--- src/rtl/tail_light_ctrl_if.sv ---
// Switch-to-lamp bundle for tail_light_ctrl: raw switch inputs plus lamp and mode outputs.
// master drives the switches; slave (the controller) drives the lamps and mode.
interface tail_light_ctrl_if;
   logic       sw_left;
   logic       sw_right;
   logic       sw_hazard;
   logic       sw_brake;
   logic       LC;
   logic       LB;
   logic       LA;
   logic       RA;
   logic       RB;
   logic       RC;
   logic [1:0] mode;

   modport master (
      output sw_left, sw_right, sw_hazard, sw_brake,
      input  LC, LB, LA, RA, RB, RC, mode
   );

   modport slave (
      input  sw_left, sw_right, sw_hazard, sw_brake,
      output LC, LB, LA, RA, RB, RC, mode
   );
endinterface

--- src/rtl/tail_light_ctrl.sv ---
// Turn/hazard/brake tail-lamp controller: switch sync + optional debounce (TLC_DEBOUNCE_EN),
// step prescaler, hazard > turn > idle sequencer, registered lamp decode with brake overlay.
module tail_light_ctrl #(
   parameter int TICK_DIV = 12_500_000,
   parameter int DEB_LEN  = 16
) (
   input logic              clk,
   input logic              reset,
   tail_light_ctrl_if.slave bus
);
   localparam int PW = $clog2(TICK_DIV);

   typedef enum logic [3:0] {
      IDLE   = 4'd0,
      L1     = 4'd1,
      L2     = 4'd2,
      L3     = 4'd3,
      R1     = 4'd4,
      R2     = 4'd5,
      R3     = 4'd6,
      HZ_ON  = 4'd7,
      HZ_OFF = 4'd8
   } state_t;

   // bit order: 0 left, 1 right, 2 hazard, 3 brake
   logic [3:0]    sw_s;
   logic [3:0]    sync1_r;
   logic [3:0]    sync2_r;
   logic [3:0]    d_s;
   logic [PW-1:0] presc_r;
   logic          tick_s;
   state_t        state_r;
   state_t        next_state_s;
   logic          left_ok_s;
   logic          right_ok_s;
   logic [2:0]    left_lamps_s;   // {LC,LB,LA}
   logic [2:0]    right_lamps_s;  // {RC,RB,RA}
   logic [1:0]    mode_s;
   logic [2:0]    left_lamps_r;
   logic [2:0]    right_lamps_r;
   logic [1:0]    mode_r;

   assign sw_s = {bus.sw_brake, bus.sw_hazard, bus.sw_right, bus.sw_left};

   // Two-flop synchroniser for the asynchronous switch pins.
   always_ff @(posedge clk) begin
      if (reset) begin
         sync1_r <= 4'b0000;
         sync2_r <= 4'b0000;
      end else begin
         sync1_r <= sw_s;
         sync2_r <= sync1_r;
      end
   end

`ifdef TLC_DEBOUNCE_EN
   localparam int DW = $clog2(DEB_LEN + 1);

   logic [DW-1:0] deb_cnt_r [4];
   logic [3:0]    deb_r;

   // Accept a new level only after DEB_LEN consecutive disagreeing clocks.
   always_ff @(posedge clk) begin
      if (reset) begin
         deb_r <= 4'b0000;
         for (int i = 0; i < 4; i++) begin
            deb_cnt_r[i] <= {DW{1'b0}};
         end
      end else begin
         for (int i = 0; i < 4; i++) begin
            if (sync2_r[i] == deb_r[i]) begin
               deb_cnt_r[i] <= {DW{1'b0}};
            end else if (deb_cnt_r[i] == DW'(DEB_LEN - 1)) begin
               deb_r[i]     <= sync2_r[i];
               deb_cnt_r[i] <= {DW{1'b0}};
            end else begin
               deb_cnt_r[i] <= deb_cnt_r[i] + DW'(1);
            end
         end
      end
   end

   assign d_s = deb_r;
`else
   localparam int deb_len_unused = DEB_LEN;

   assign d_s = sync2_r;
`endif

   // Free-running step prescaler; never restarted by switch activity.
   always_ff @(posedge clk) begin
      if (reset) begin
         presc_r <= {PW{1'b0}};
      end else if (tick_s) begin
         presc_r <= {PW{1'b0}};
      end else begin
         presc_r <= presc_r + PW'(1);
      end
   end

   assign tick_s     = (presc_r == PW'(TICK_DIV - 1));
   assign left_ok_s  = d_s[0] & ~d_s[1];
   assign right_ok_s = d_s[1] & ~d_s[0];

   // Sequencer state register.
   always_ff @(posedge clk) begin
      if (reset) begin
         state_r <= IDLE;
      end else begin
         state_r <= next_state_s;
      end
   end

   // Next-state: only moves on tick; hazard wins, then a single held turn switch.
   always_comb begin
      next_state_s = state_r;
      if (tick_s) begin
         case (state_r)
            IDLE: begin
               if (d_s[2])          next_state_s = HZ_ON;
               else if (left_ok_s)  next_state_s = L1;
               else if (right_ok_s) next_state_s = R1;
               else                 next_state_s = IDLE;
            end
            L1: begin
               if (d_s[2])         next_state_s = HZ_ON;
               else if (left_ok_s) next_state_s = L2;
               else                next_state_s = IDLE;
            end
            L2: begin
               if (d_s[2])         next_state_s = HZ_ON;
               else if (left_ok_s) next_state_s = L3;
               else                next_state_s = IDLE;
            end
            R1: begin
               if (d_s[2])          next_state_s = HZ_ON;
               else if (right_ok_s) next_state_s = R2;
               else                 next_state_s = IDLE;
            end
            R2: begin
               if (d_s[2])          next_state_s = HZ_ON;
               else if (right_ok_s) next_state_s = R3;
               else                 next_state_s = IDLE;
            end
            L3, R3: begin
               if (d_s[2]) next_state_s = HZ_ON;
               else        next_state_s = IDLE;
            end
            HZ_ON: begin
               if (d_s[2]) next_state_s = HZ_OFF;
               else        next_state_s = IDLE;
            end
            HZ_OFF: begin
               if (d_s[2]) next_state_s = HZ_ON;
               else        next_state_s = IDLE;
            end
            default: next_state_s = IDLE;
         endcase
      end else begin
         next_state_s = state_r;
      end
   end

   // Lamp/mode decode of the upcoming state, brake lighting the non-turning side.
   always_comb begin
      left_lamps_s  = 3'b000;
      right_lamps_s = 3'b000;
      mode_s        = 2'b00;
      case (next_state_s)
         IDLE: begin
            left_lamps_s  = {3{d_s[3]}};
            right_lamps_s = {3{d_s[3]}};
            mode_s        = 2'b00;
         end
         L1, L2, L3: begin
            if (next_state_s == L1)      left_lamps_s = 3'b001;
            else if (next_state_s == L2) left_lamps_s = 3'b011;
            else                         left_lamps_s = 3'b111;
            right_lamps_s = {3{d_s[3]}};
            mode_s        = 2'b01;
         end
         R1, R2, R3: begin
            if (next_state_s == R1)      right_lamps_s = 3'b001;
            else if (next_state_s == R2) right_lamps_s = 3'b011;
            else                         right_lamps_s = 3'b111;
            left_lamps_s = {3{d_s[3]}};
            mode_s       = 2'b10;
         end
         HZ_ON: begin
            left_lamps_s  = 3'b111;
            right_lamps_s = 3'b111;
            mode_s        = 2'b11;
         end
         HZ_OFF: begin
            left_lamps_s  = {3{d_s[3]}};
            right_lamps_s = {3{d_s[3]}};
            mode_s        = 2'b11;
         end
         default: begin
            left_lamps_s  = 3'b000;
            right_lamps_s = 3'b000;
            mode_s        = 2'b00;
         end
      endcase
   end

   // Output registers.
   always_ff @(posedge clk) begin
      if (reset) begin
         left_lamps_r  <= 3'b000;
         right_lamps_r <= 3'b000;
         mode_r        <= 2'b00;
      end else begin
         left_lamps_r  <= left_lamps_s;
         right_lamps_r <= right_lamps_s;
         mode_r        <= mode_s;
      end
   end

   assign bus.LA   = left_lamps_r[0];
   assign bus.LB   = left_lamps_r[1];
   assign bus.LC   = left_lamps_r[2];
   assign bus.RA   = right_lamps_r[0];
   assign bus.RB   = right_lamps_r[1];
   assign bus.RC   = right_lamps_r[2];
   assign bus.mode = mode_r;
endmodule
--- src/flat_wrapper.sv ---
// flat-port wrapper written by rule: the top's interface ports become plain ports
module tail_light_ctrl_flat 
#(
   parameter int TICK_DIV = 12_500_000,
   parameter int DEB_LEN  = 16
)
  (clk, reset, bus_sw_left, bus_sw_right, bus_sw_hazard, bus_sw_brake, bus_LC, bus_LB, bus_LA, bus_RA, bus_RB, bus_RC, bus_mode);
  tail_light_ctrl_if bus_i ();
  input logic clk;
  input logic reset;
  input wire logic [$bits(bus_i.sw_left)-1:0] bus_sw_left;
  input wire logic [$bits(bus_i.sw_right)-1:0] bus_sw_right;
  input wire logic [$bits(bus_i.sw_hazard)-1:0] bus_sw_hazard;
  input wire logic [$bits(bus_i.sw_brake)-1:0] bus_sw_brake;
  output wire logic [$bits(bus_i.LC)-1:0] bus_LC;
  output wire logic [$bits(bus_i.LB)-1:0] bus_LB;
  output wire logic [$bits(bus_i.LA)-1:0] bus_LA;
  output wire logic [$bits(bus_i.RA)-1:0] bus_RA;
  output wire logic [$bits(bus_i.RB)-1:0] bus_RB;
  output wire logic [$bits(bus_i.RC)-1:0] bus_RC;
  output wire logic [$bits(bus_i.mode)-1:0] bus_mode;
  assign bus_i.sw_left = bus_sw_left;
  assign bus_i.sw_right = bus_sw_right;
  assign bus_i.sw_hazard = bus_sw_hazard;
  assign bus_i.sw_brake = bus_sw_brake;
  assign bus_LC = bus_i.LC;
  assign bus_LB = bus_i.LB;
  assign bus_LA = bus_i.LA;
  assign bus_RA = bus_i.RA;
  assign bus_RB = bus_i.RB;
  assign bus_RC = bus_i.RC;
  assign bus_mode = bus_i.mode;
  tail_light_ctrl #(.TICK_DIV(TICK_DIV), .DEB_LEN(DEB_LEN)) u_core (.clk(clk), .reset(reset), .bus(bus_i));
endmodule
--- config.mk ---
export PLATFORM = ihp-sg13g2
export DESIGN_NAME = tail_light_ctrl_flat
export DESIGN_NICKNAME = d
export VERILOG_FILES = /design/src/rtl/tail_light_ctrl_if.sv /design/src/rtl/tail_light_ctrl.sv /design/src/flat_wrapper.sv
export SDC_FILE = /design/constraint.sdc
export NUM_CORES = 1
export LEC_CHECK = 0
export ABC_AREA = 1
export BUFFER_PORTS_ARGS = -buffer_cell sg13g2_buf_4
export CORE_MARGIN = 25
export CORE_UTILIZATION = 35
export CTS_BUF_LIST = sg13g2_buf_16
export CTS_CLUSTER_DIAMETER = 150
export DETAILED_ROUTE_END_ITERATION = 8
export GPL_TIMING_DRIVEN = 0
export PLACE_DENSITY = 0.49
export SETUP_SLACK_MARGIN = 0.3
export SYNTH_ARGS = -nofsm -noshare
export SYNTH_HDL_FRONTEND = slang
export SYNTH_SLANG_ARGS = --single-unit
--- constraint.sdc ---
create_clock -name clk -period 3.7 [get_ports clk]
set_clock_uncertainty 0.1 [all_clocks]
set_input_delay 0.74 -clock clk [delete_from_list [all_inputs] [get_ports clk]]
set_output_delay 0.74 -clock clk [all_outputs]
set_load 0.005 [all_outputs]
==> results of run 1 <==
==> routing by layer <==
layer | share of wire, % | GRT usage, % | routed length, um
Metal4 | 0.61 | 0 | 36
Metal3 | 47 | 6.33 | 2780
Metal2 | 52 | 8.61 | 3070
Metal5 | 0 | 0 | 0
==> cell usage after synthesis, drive strengths merged <==
| library cell | number | area share [%] |
|---|---|---|
| nor2 | 64 | 12 |
| nand2 | 51 | 9.6 |
| dfrbpq | 44 | 53 |
| inv | 40 | 5.5 |
| nor3 | 30 | 7.7 |
| nor2b | 17 | 4.0 |
| nand3 | 11 | 2.4 |
| a21oi | 10 | 2.2 |
| and2 | 2 | 0.44 |
| buf | 2 | 0.36 |
| nand2b | 2 | 0.44 |
| nand4 | 2 | 0.53 |
| nor4 | 2 | 1.1 |
| a21o | 1 | 0.31 |
| o21ai | 1 | 0.22 |
| tiehi | 1 | 0.18 |
==> worst max-delay path by stage <==
stage	startpoint	to	slack, ps	cells past startpoint
floorplan	reset	u_core.presc_r[18]$_SDFF_PP0_	2180	4
global placement	reset	u_core.presc_r[18]$_SDFF_PP0_	1760	5
detailed placement	reset	u_core.presc_r[18]$_SDFF_PP0_	1650	7
CTS	reset	u_core.presc_r[18]$_SDFF_PP0_	1820	7
global route	u_core.presc_r[7]$_SDFF_PP0_	u_core.presc_r[22]$_SDFF_PP0_	1620	13
finish	reset	u_core.presc_r[18]$_SDFF_PP0_	1870	7
==> power groups by stage <==
stage	Clock [W]	Sequential [W]	Combinational (W)
after floorplan	0	0.000660	0.0000153
after global placement	0	0.000660	0.0000239
after detailed placement	0	0.000660	0.0000246
after CTS	0.000517	0.000655	0.0000247
after global routing	0.000537	0.000656	0.0000287
final	0.000506	0.000656	0.0000247
==> kinds of logic after synthesis <==
group / Yosys count / synth area share [%]
other cells: 1 / 0.178
compound gates: 12 / 2.76
simple gates: 181 / 38.4
flops: 44 / 52.8
buf+inv: 42 / 5.82
==> area by class of cell <==
class	instances	share of cell area, %
clock inverter	4	0.433
inverter	40	4.43
clock buffer	9	8.11
sequential	44	42.8
tie	44	6.34
timing repair buffer	16	4.18
multi-input combinational	193	33.4
buffer	2	0.288
==> sequential cells by signal, summed over array words and instances, names as in the netlist <==
signal                count
u_core.state_r            4
u_core.left_lamps_r       3
u_core.right_lamps_r      3
u_core.presc_r           24
u_core.sync1_r            4
u_core.bus.mode           2
u_core.d_s                4
==> metrics by stage <==
step | power, W | instance area [um2] | utilization [%] | setup WS [ps]
finish | 0.00119 | 5030 | 44.2 | 1870
floorplan | 0.000675 | 4390 | - | 2180
global route | 0.00122 | 5030 | 44.2 | 1620
detailed placement | 0.000685 | 4600 | 40.4 | 1650
CTS | 0.00120 | 5030 | 44.2 | 1820
global placement | 0.000684 | 4580 | 40.3 | 1760
==> flow_summary.rst, run 1 <==
.. list-table::
   :header-rows: 1

   * - Metric
     - Value
   * - Run status
     - complete, no violations
   * - Part of the cycle the worst path needs
     - 49.5%
   * - Netlist area before placement
     - 4080 um2
   * - Root buffer cell
     - sg13g2_buf_16
   * - Total GRT Usage
     - 3.67%
   * - Leading cell types in the layout, fill and taps excluded
     - sg13g2_nor2_1 (55), sg13g2_nand2_1 (45), sg13g2_dfrbpq_1 (44), sg13g2_tiehi (44), sg13g2_inv_1 (41)
   * - GR Overflow Total
     - 0
   * - Sequential standard cell area
     - 2160 um2
   * - Number of buffer and inverter instances along the worst setup path
     - 5
   * - Max-slew violation count
     - 0
   * - Count of pins on the block boundary
     - 14
   * - Fillers
     - 726
   * - Core region area
     - 11,400 um2
   * - Hold_ws
     - 155 ps
   * - Effective utilization at floorplan
     - 35.9%
   * - Tap cell count
     - 0
   * - Worst Hold End
     - u_core.d_s[2]$_SDFF_PP0_
   * - Power density over cell area
     - 236 nW/um2
   * - Avg Cell Area, Syn
     - 14.6 um2
   * - Average vias per placed instance
     - 4.86
   * - Worst EP arrival
     - 1760 ps
   * - Fraction of layout cells with a size suffix above 1
     - 14.2%
   * - Total of endpoints with negative setup slack in the final report
     - 0
   * - Total leakage power
     - 413 nW
   * - Hold-fix buffers at CTS
     - 0
   * - Number of buffers added by the clock tree synthesis step
     - 9
   * - Count of warnings emitted by yosys
     - 1
   * - Vias after detailed routing
     - 1,711
   * - Total iterations of the first detailed-routing run
     - 4
   * - Kind of cell adding the most delay to the critical path
     - buffers and inverters
   * - Synthesis-stage register bit count
     - 44
   * - FF-to-FF End
     - u_core.presc_r[18]$_SDFF_PP0_
   * - Antenna violation net count after detailed routing
     - 0
   * - Maximum root-to-sink buffer count
     - 2
   * - Final HPWL DP
     - 4.58 mm
   * - Tightest Pin Transition
     - 235 ps
   * - Required time of the worst setup path
     - 3620 ps
   * - Number of cell rows
     - 28
   * - Initial antenna violation count
     - 0
   * - Type of the tightest min-delay check
     - flop to flop
   * - Routed wire length per instance
     - 16.7 um
   * - CP endpoint kind
     - flop
   * - Diodes inserted
     - 0
   * - Number of max-cap violations
     - 0
   * - Max-slew headroom at the worst pin
     - 90.6%
   * - Most frequent standard cell in the layout excluding fill and tap cells
     - sg13g2_nor2_1
   * - Proportion of power drawn by the clock network
     - 42.7%
   * - Share of power burned in registers
     - 55.3%
   * - Number of DRC violations after detailed routing
     - 0
   * - Critical path type
     - primary input to flop
   * - Setup slack on the worst flop-to-flop path
     - 1900 ps
   * - Net Switching
     - 0.000166 W
   * - Achievable Freq
     - 0.546 GHz
   * - Number of gates resized after cts
     - 0
   * - GPL Wtd Cong
     - 0.455
   * - FF-to-FF path depth
     - 12
   * - TritonCTS clock tree
     - built
   * - Maximum net fanout on the critical path
     - 8
   * - Ordered cell list for the critical path
     - buf_4 > nor2_1 > inv_1 > buf_1 > buf_1 > buf_1 > nor3_1
   * - Htree depth
     - 3
   * - Drt initial violations
     - 55
   * - Clock latency on the worst-skew pair
     - 160 ps
   * - Cell depth of the worst min-delay path
     - 1
   * - Area of the die
     - 25,000 um2
   * - Number of max-fanout violations in the final report
     - 0
   * - Sequential fraction of the synthesis area
     - 52.8%
   * - Final Hold Viols
     - 0
   * - Net count, final
     - 356
   * - Switch share
     - 14.0%
   * - Cells after synthesis
     - 280
   * - Layout-stage area growth over the synthesis result
     - 23.3%
   * - Fin crit period
     - 1830 ps
   * - Distinct cell type count of the synthesized netlist
     - 21
   * - Vias in the first global route
     - 1,808
   * - Setup repair after global routing missed its margin
     - no
   * - Maximum number of pins on one net before global-route repair
     - 9
   * - Num Clock Sinks
     - 44
   * - Part of the total power dissipated in combinational logic
     - 2.1%
   * - Input/output buffers
     - 13
   * - Post-CTS Setup Inserts
     - 0
   * - Cell occurring most often along the worst timing path
     - sg13g2_buf_1
   * - Startpoint class of the critical path
     - primary input
   * - Reg clk slew, reported paths
     - 20 ps
   * - Total area of multi-input combinational cells
     - 1680 um2
   * - X dimension of the die
     - 158 um
   * - Launching point of the worst reg2reg path
     - u_core.presc_r[0]$_SDFF_PP0_
   * - Count of placed standard cells in the final layout, fillers left out
     - 352
   * - Launch instance of the worst min-delay path
     - u_core.sync1_r[2]$_SDFF_PP0_
   * - Wire length reported by the detailed router
     - 5.88 mm
   * - Worst stage delay on the critical path
     - 180 ps
   * - Worst IR Drop VDD
     - 1.45 mV
   * - Cell type of the slowest stage on the worst timing path
     - sg13g2_nor2_1
   * - Placed Cells
     - 339
   * - Total negative slack for setup checks
     - 0 ps
   * - First-pass GRT wire length
     - 10.1 mm
   * - Power Internal
     - 0.00102 W
   * - Height of the die
     - 158 um
No activity file was read; power rests on OpenSTA's default activity.
==> run 2, diff against run 1 <==
--- a/config.mk
+++ b/config.mk
@@ -5,7 +5,7 @@
 export SDC_FILE = /design/constraint.sdc
 export NUM_CORES = 1
 export LEC_CHECK = 0
-export ABC_AREA = 1
+export ABC_AREA = 0
 export BUFFER_PORTS_ARGS = -buffer_cell sg13g2_buf_4
 export CORE_MARGIN = 25
 export CORE_UTILIZATION = 35
==> constraint.sdc (replaced) <==
create_clock -name clk -period 1.9 [get_ports clk]
set_clock_uncertainty 0.1 [all_clocks]
set_input_delay 0.38 -clock clk [delete_from_list [all_inputs] [get_ports clk]]
set_output_delay 0.38 -clock clk [all_outputs]
set_load 0.005 [all_outputs]
==> flow_summary.rst, run 2 <==
.. list-table::
   :header-rows: 1

   * - Metric
     - Value
   * - Average vias per placed instance
     - 5.10
   * - Final HPWL DP
     - 4.14 mm
   * - FF-to-FF path depth
     - 8
   * - Number of buffers added by the clock tree synthesis step
     - 9
   * - Dominant cell type by area after synthesis
     - sg13g2_dfrbpq_1
   * - Wire length reported by the detailed router
     - 5.68 mm
   * - Reg clk slew, reported paths
     - 20 ps
   * - X dimension of the die
     - 156 um
   * - Avg Cell Area, Syn
     - 17.5 um2
   * - Count of warnings emitted by yosys
     - 1
   * - Cell depth of the worst min-delay path
     - 1
   * - Top reg by flops
     - u_core.presc_r
   * - Distinct cell type count of the synthesized netlist
     - 31
   * - Total of endpoints with negative setup slack in the final report
     - 0
   * - Tightest Pin Transition
     - 213 ps
   * - CP endpoint kind
     - flop
   * - Type of the tightest min-delay check
     - flop to flop
   * - Count of placed standard cells in the final layout, fillers left out
     - 319
   * - Drt initial violations
     - 87
   * - Commonest cells in the synthesized netlist
     - sg13g2_dfrbpq_1 (44), sg13g2_nor2_1 (36), sg13g2_xor2_1 (14)
   * - TritonCTS clock tree
     - built
   * - First-pass GRT wire length
     - 9.17 mm
   * - Max-slew violation count
     - 0
   * - Dominant synthesized flop cell
     - sg13g2_dfrbpq_1
   * - Leading cell types in the layout, fill and taps excluded
     - sg13g2_tiehi (44), sg13g2_nor2_1 (35), sg13g2_dfrbpq_1 (34)
   * - Maximum root-to-sink buffer count
     - 2
   * - Ordered cell list for the critical path
     - or4_1 > or4_1 > nor3_2 > buf_8 > mux2_2 > a221oi_1 > nand2_1 > a21oi_1
   * - Number of buffer and inverter instances along the worst setup path
     - 1
   * - Power density over cell area
     - 448 nW/um2
   * - Effective utilization at floorplan
     - 36.5%
   * - Htree depth
     - 3
   * - Setup repair after global routing missed its margin
     - yes
   * - Share of the synthesized area in the top cell type
     - 55.1%
   * - Maximum number of pins on one net before global-route repair
     - 9
   * - Fin crit period
     - 1640 ps
   * - Net count, final
     - 323
   * - Count of cell instances traversed by the critical path
     - 8
   * - GR Overflow Total
     - 0
   * - Max-slew headroom at the worst pin
     - 91.5%
   * - Routed wire length per instance
     - 17.8 um
   * - Number of max-cap violations
     - 0
   * - Initial antenna violation count
     - 0
   * - Main area contributors after synthesis
     - sg13g2_dfrbpq_1 (55%), sg13g2_nor2_1 (6.7%), sg13g2_xor2_1 (5.2%), sg13g2_xnor2_1 (3.3%), sg13g2_nor2b_1 (3.0%)
   * - Achievable Freq
     - 0.609 GHz
   * - Layout-stage area growth over the synthesis result
     - 31.5%
   * - Critical path type
     - flop to flop
   * - Synthesis-stage register bit count
     - 44
   * - Maximum net fanout on the critical path
     - 8
   * - Number of DRC violations after detailed routing
     - 0
   * - Vias in the first global route
     - 1,621
   * - Total leakage power
     - 374 nW
   * - Tap cell count
     - 0
   * - Diodes inserted
     - 0
   * - Root buffer cell
     - sg13g2_buf_16
   * - Antenna violation net count after detailed routing
     - 0
   * - Area of the die
     - 24,200 um2
   * - Run status
     - complete, no violations
   * - Count of pins on the block boundary
     - 14
   * - Cells after synthesis
     - 223
   * - Total GRT Usage
     - 3.37%
   * - Number of flip-flops under the largest register name
     - 24
   * - Kind of cell adding the most delay to the critical path
     - simple AND/OR/NAND/NOR gates
   * - Hold-fix buffers at CTS
     - 0
   * - Cell type of the slowest stage on the worst timing path
     - sg13g2_or4_1
   * - Worst IR Drop VDD
     - 7.79 mV
   * - Placed Cells
     - 287
   * - Cell occurring most often along the worst timing path
     - sg13g2_or4_1
   * - Number of max-fanout violations in the final report
     - 0
   * - Core region area
     - 10,700 um2
   * - Input/output buffers
     - 13
   * - Part of the cycle the worst path needs
     - 86.4%
   * - Most used standard cell by instance count after synthesis
     - sg13g2_dfrbpq_1
   * - Vias after detailed routing
     - 1,628
   * - GPL Wtd Cong
     - 0.491
   * - PnR Total Power
     - 0.00231 W
   * - Number of cell rows
     - 27
   * - Most frequent standard cell in the layout excluding fill and tap cells
     - sg13g2_tiehi
   * - Final Hold Viols
     - 0
   * - Netlist area before placement
     - 3910 um2
   * - Clock latency on the worst-skew pair
     - 160 ps
   * - Worst EP arrival
     - 1570 ps
   * - Total iterations of the first detailed-routing run
     - 4
   * - Startpoint class of the critical path
     - flop
   * - Required time of the worst setup path
     - 1830 ps
   * - Num Clock Sinks
     - 44
   * - Fraction of layout cells with a size suffix above 1
     - 18.5%
   * - Worst stage delay on the critical path
     - 250 ps
   * - Height of the die
     - 156 um
   * - Total negative slack for setup checks
     - 0 ps
   * - Sequential fraction of the synthesis area
     - 55.1%
-- run 2: cell families (layout without fill, tap and decap cells) --
kind of cell,Yosys count,in the layout,share of synthesized area [%]
AO/OA/AOI/OAI,27,27,7.19
XOR/XNOR,23,23,8.53
buffers and inverters,14,67,2.41
flip-flops,44,44,55.1
multiplexers,2,2,1.02
other,1,44,0.186
AND/OR/NAND/NOR,112,112,25.6
-- run 2: final timing paths --
path / from / end / slack [ps]
setup / recovery: u_core.presc_r[9]$_SDFF_PP0_ / u_core.left_lamps_r[1]$_SDFF_PP0_ / 260
hold reg to reg: u_core.sync1_r[2]$_SDFF_PP0_ / u_core.d_s[2]$_SDFF_PP0_ / 150
hold / removal: u_core.sync1_r[2]$_SDFF_PP0_ / u_core.d_s[2]$_SDFF_PP0_ / 150
setup reg to reg: u_core.presc_r[9]$_SDFF_PP0_ / u_core.left_lamps_r[1]$_SDFF_PP0_ / 260
-- run 2: metrics by stage --
step / hold WS [ps] / utilization (%) / setup WS, ps / instance area, um2
2_1_floorplan: 146 / - / 380 / 4220
3_3_place_gp: 149 / 41.1 / 66.2 / 4410
3_5_place_dp: 148 / 41.7 / 49.5 / 4470
4_1_cts: 154 / 46.9 / 284 / 5030
5_1_grt: 159 / 48.0 / 147 / 5150
6_report: 153 / 48.0 / 259 / 5150
-- run 2: repair_timing --
item | CTS | global route
setup buffers | 8 | 11
gates resized for setup | 15 | 15
gates cloned | 0 | 0
setup endpoints to repair | 29 | 25
pin swaps | 7 | 8
-- run 2: layout make-up --
cell class              count  area, um2
flip-flops and latches     44       2170
clock buffers               9        408
plain buffers               8       63.5
repair buffers             40        432
inverters                   6       32.7
fillers                   642       5580
multi-input cells         164       1690
tie cells                  44        319
clock inverters             4       21.8
-- run 2: power breakdown --
part	internal (W)	switching (W)
Sequential	0.00127	0.00000608
Clock	0.000693	0.000279
Combinational	0.0000252	0.0000283
Total	0.00199	0.000314
-- run 2: per-layer routing --
metal | GRT usage (%) | part of all wire, % | wire (um)
Metal2 | 7.76 | 50 | 2850
Metal3 | 5.89 | 48 | 2740
Metal4 | 0 | 1.6 | 89
Metal5 | 0 | 0 | 0
==> run 3, diff against run 2 <==
--- a/config.mk
+++ b/config.mk
@@ -7,13 +7,15 @@
 export LEC_CHECK = 0
 export ABC_AREA = 0
 export BUFFER_PORTS_ARGS = -buffer_cell sg13g2_buf_4
+export CELL_PAD_IN_SITES_DETAIL_PLACEMENT = 1
+export CELL_PAD_IN_SITES_GLOBAL_PLACEMENT = 2
 export CORE_MARGIN = 25
 export CORE_UTILIZATION = 35
 export CTS_BUF_LIST = sg13g2_buf_16
 export CTS_CLUSTER_DIAMETER = 150
 export DETAILED_ROUTE_END_ITERATION = 8
 export GPL_TIMING_DRIVEN = 0
-export PLACE_DENSITY = 0.49
+export PLACE_DENSITY = 0.67
 export SETUP_SLACK_MARGIN = 0.3
 export SYNTH_ARGS = -nofsm -noshare
 export SYNTH_HDL_FRONTEND = slang
==> flow_summary.rst, run 3 (same netlist as run 2, synthesis figures left out) <==
.. list-table::
   :header-rows: 1

   * - Metric
     - Value
   * - Startpoint class of the critical path
     - flop
   * - Maximum number of pins on one net before global-route repair
     - 9
   * - Total GRT Usage
     - 3.96%
   * - Maximum net fanout on the critical path
     - 8
   * - Net Switching
     - 0.000330 W
   * - Most frequent standard cell in the layout excluding fill and tap cells
     - sg13g2_tiehi
   * - Number of max-fanout violations in the final report
     - 0
   * - Wire length reported by the detailed router
     - 6.42 mm
   * - Area of the die
     - 24,200 um2
   * - FF-to-FF path depth
     - 8
   * - Num Clock Sinks
     - 44
   * - Number of flip-flops under the largest register name
     - 24
   * - Leading cell types in the layout, fill and taps excluded
     - sg13g2_tiehi (44), sg13g2_nor2_1 (35), sg13g2_dfrbpq_1 (35)
   * - Launch instance of the worst min-delay path
     - u_core.sync1_r[3]$_SDFF_PP0_
   * - Max-slew headroom at the worst pin
     - 90.6%
   * - Power density over cell area
     - 446 nW/um2
   * - Input/output buffers
     - 13
   * - Worst stage delay on the critical path
     - 240 ps
   * - Top reg by flops
     - u_core.presc_r
   * - Cell type of the slowest stage on the worst timing path
     - sg13g2_or4_1
   * - Setup repair after global routing missed its margin
     - yes
   * - Fraction of layout cells with a size suffix above 1
     - 17.7%
   * - Diodes inserted
     - 0
   * - Total leakage power
     - 349 nW
   * - Core region area
     - 10,700 um2
   * - Final HPWL DP
     - 4.68 mm
   * - Run status
     - complete, no violations
   * - Achievable Freq
     - 0.621 GHz
   * - Setup slack on the worst flop-to-flop path
     - 290 ps
   * - Final Hold Viols
     - 0
   * - Layout-stage area growth over the synthesis result
     - 33.4%
   * - Reg clk slew, reported paths
     - 20 ps
   * - Number of max-cap violations
     - 0
   * - Type of the tightest min-delay check
     - flop to flop
   * - Antenna violation net count after detailed routing
     - 0
   * - Clock latency on the worst-skew pair
     - 160 ps
   * - Number of buffers added by the clock tree synthesis step
     - 9
   * - Cell depth of the worst min-delay path
     - 1
   * - Height of the die
     - 156 um
   * - Tap cell count
     - 0
   * - Vias in the first global route
     - 1,784
   * - GPL Wtd Cong
     - 0.481
   * - Worst EP arrival
     - 1540 ps
   * - Htree depth
     - 3
   * - Share of power burned in registers
     - 55.0%
   * - Proportion of power drawn by the clock network
     - 42.4%
   * - Average vias per placed instance
     - 5.08
   * - Ordered cell list for the critical path
     - or4_1 > or4_1 > nor3_2 > buf_8 > mux2_2 > a221oi_1 > nand2_1 > a21oi_1
   * - Count of pins on the block boundary
     - 14
   * - Initial antenna violation count
     - 0
   * - Total of endpoints with negative setup slack in the final report
     - 0
   * - Max-slew violation count
     - 0
   * - Sequential standard cell area
     - 2170 um2
   * - Hold_ws
     - 152 ps
   * - Smallest setup slack after layout
     - 290 ps
   * - CP endpoint kind
     - flop
   * - Total area of multi-input combinational cells
     - 1690 um2
   * - PnR Total Power
     - 0.00233 W
   * - Setup slack at placement
     - 40.4 ps
   * - Total negative slack for setup checks
     - 0 ps
   * - Net count, final
     - 326
   * - First-pass GRT wire length
     - 10.8 mm
   * - Maximum root-to-sink buffer count
     - 2
   * - Number of DRC violations after detailed routing
     - 0
   * - TritonCTS clock tree
     - built
   * - Effective utilization at floorplan
     - 36.5%
   * - Vias after detailed routing
     - 1,637
   * - Root buffer cell
     - sg13g2_buf_16
   * - Tightest Pin Transition
     - 236 ps
   * - X dimension of the die
     - 156 um
   * - FF-to-FF End
     - u_core.left_lamps_r[1]$_SDFF_PP0_
   * - Kind of cell adding the most delay to the critical path
     - simple AND/OR/NAND/NOR gates
   * - Number of buffer and inverter instances along the worst setup path
     - 1
   * - Hold-fix buffers at CTS
     - 0
   * - Required time of the worst setup path
     - 1830 ps
   * - Part of the cycle the worst path needs
     - 84.8%
   * - Fillers
     - 719
   * - Power Internal
     - 0.00200 W
   * - Launching point of the worst reg2reg path
     - u_core.presc_r[9]$_SDFF_PP0_
   * - Worst Hold End
     - u_core.d_s[3]$_SDFF_PP0_
   * - Worst IR Drop VDD
     - 4.16 mV
   * - Routed wire length per instance
     - 19.9 um
   * - GR Overflow Total
     - 0
   * - Total iterations of the first detailed-routing run
     - 4
   * - Switch share
     - 14.2%
   * - Part of the total power dissipated in combinational logic
     - 2.7%
   * - Drt initial violations
     - 62
   * - Critical path type
     - flop to flop
   * - Fin crit period
     - 1610 ps
   * - Cell occurring most often along the worst timing path
     - sg13g2_or4_1
   * - Number of cell rows
     - 27
[run 3: cell count changes in the layout (fill, tap and decap cells not counted), moves of 2 or more]
cell / before / now
sg13g2_buf_4: 16 / 14
sg13g2_buf_8: 1 / 6
sg13g2_buf_1: 23 / 27
sg13g2_buf_2: 8 / 4
[run 3: final cells by class]
class,instances,share of cell area [%]
Clock buffer,9,7.82
Multi-Input combinational cell,164,32.4
Tie cell,44,6.12
Buffer,8,2.05
Sequential cell,44,41.6
Timing Repair Buffer,43,9.00
Inverter,6,0.626
Clock inverter,4,0.417
[run 3: metal layers]
layer	wire length [um]	GRT usage (%)	up-vias
Metal1	-	-	939
Metal2	3460	9.82	689
Metal3	2920	6.40	9
Metal4	36	0	0
Metal5	0	0	-
[run 3: repair_timing]
item                                    4_1_cts  5_1_grt
setup buffers                                13        9
pin swaps                                    11        7
endpoints found under the hold margin         0        0
endpoints found under the setup margin       30       26
resized for setup                            18       16
[run 3: how the worst max path moves through the flow]
stage | slack, ps | cells past startpoint | end | from
detailed placement | 40 | 9 | u_core.presc_r[18]$_SDFF_PP0_ | u_core.presc_r[15]$_SDFF_PP0_
global route | 160 | 8 | u_core.left_lamps_r[1]$_SDFF_PP0_ | u_core.presc_r[11]$_SDFF_PP0_
CTS | 280 | 8 | u_core.left_lamps_r[1]$_SDFF_PP0_ | u_core.presc_r[6]$_SDFF_PP0_
global placement | 70 | 7 | u_core.left_lamps_r[0]$_SDFF_PP0_ | u_core.presc_r[15]$_SDFF_PP0_
floorplan | 380 | 7 | u_core.bus.mode[0]$_SDFF_PP0_ | u_core.presc_r[6]$_SDFF_PP0_
finish | 290 | 8 | u_core.left_lamps_r[1]$_SDFF_PP0_ | u_core.presc_r[9]$_SDFF_PP0_
[run 3: power groups by stage]
stage / combinational [W] / clock, W / sequential [W]
after floorplan: 0.0000336 / 0 / 0.00129
after global placement: 0.0000499 / 0 / 0.00129
after detailed placement: 0.0000524 / 0 / 0.00129
after CTS: 0.0000548 / 0.00101 / 0.00128
after global routing: 0.0000702 / 0.00106 / 0.00128
final: 0.0000619 / 0.000988 / 0.00128
[run 3: per-stage QoR]
stage	utilization (%)	instances	area, um2
after detailed placement	41.7	287	4470
final	48.7	322	5220
after global routing	48.7	322	5220
after CTS	47.3	313	5070
after floorplan	-	266	4220
after global placement	41.1	279	4410
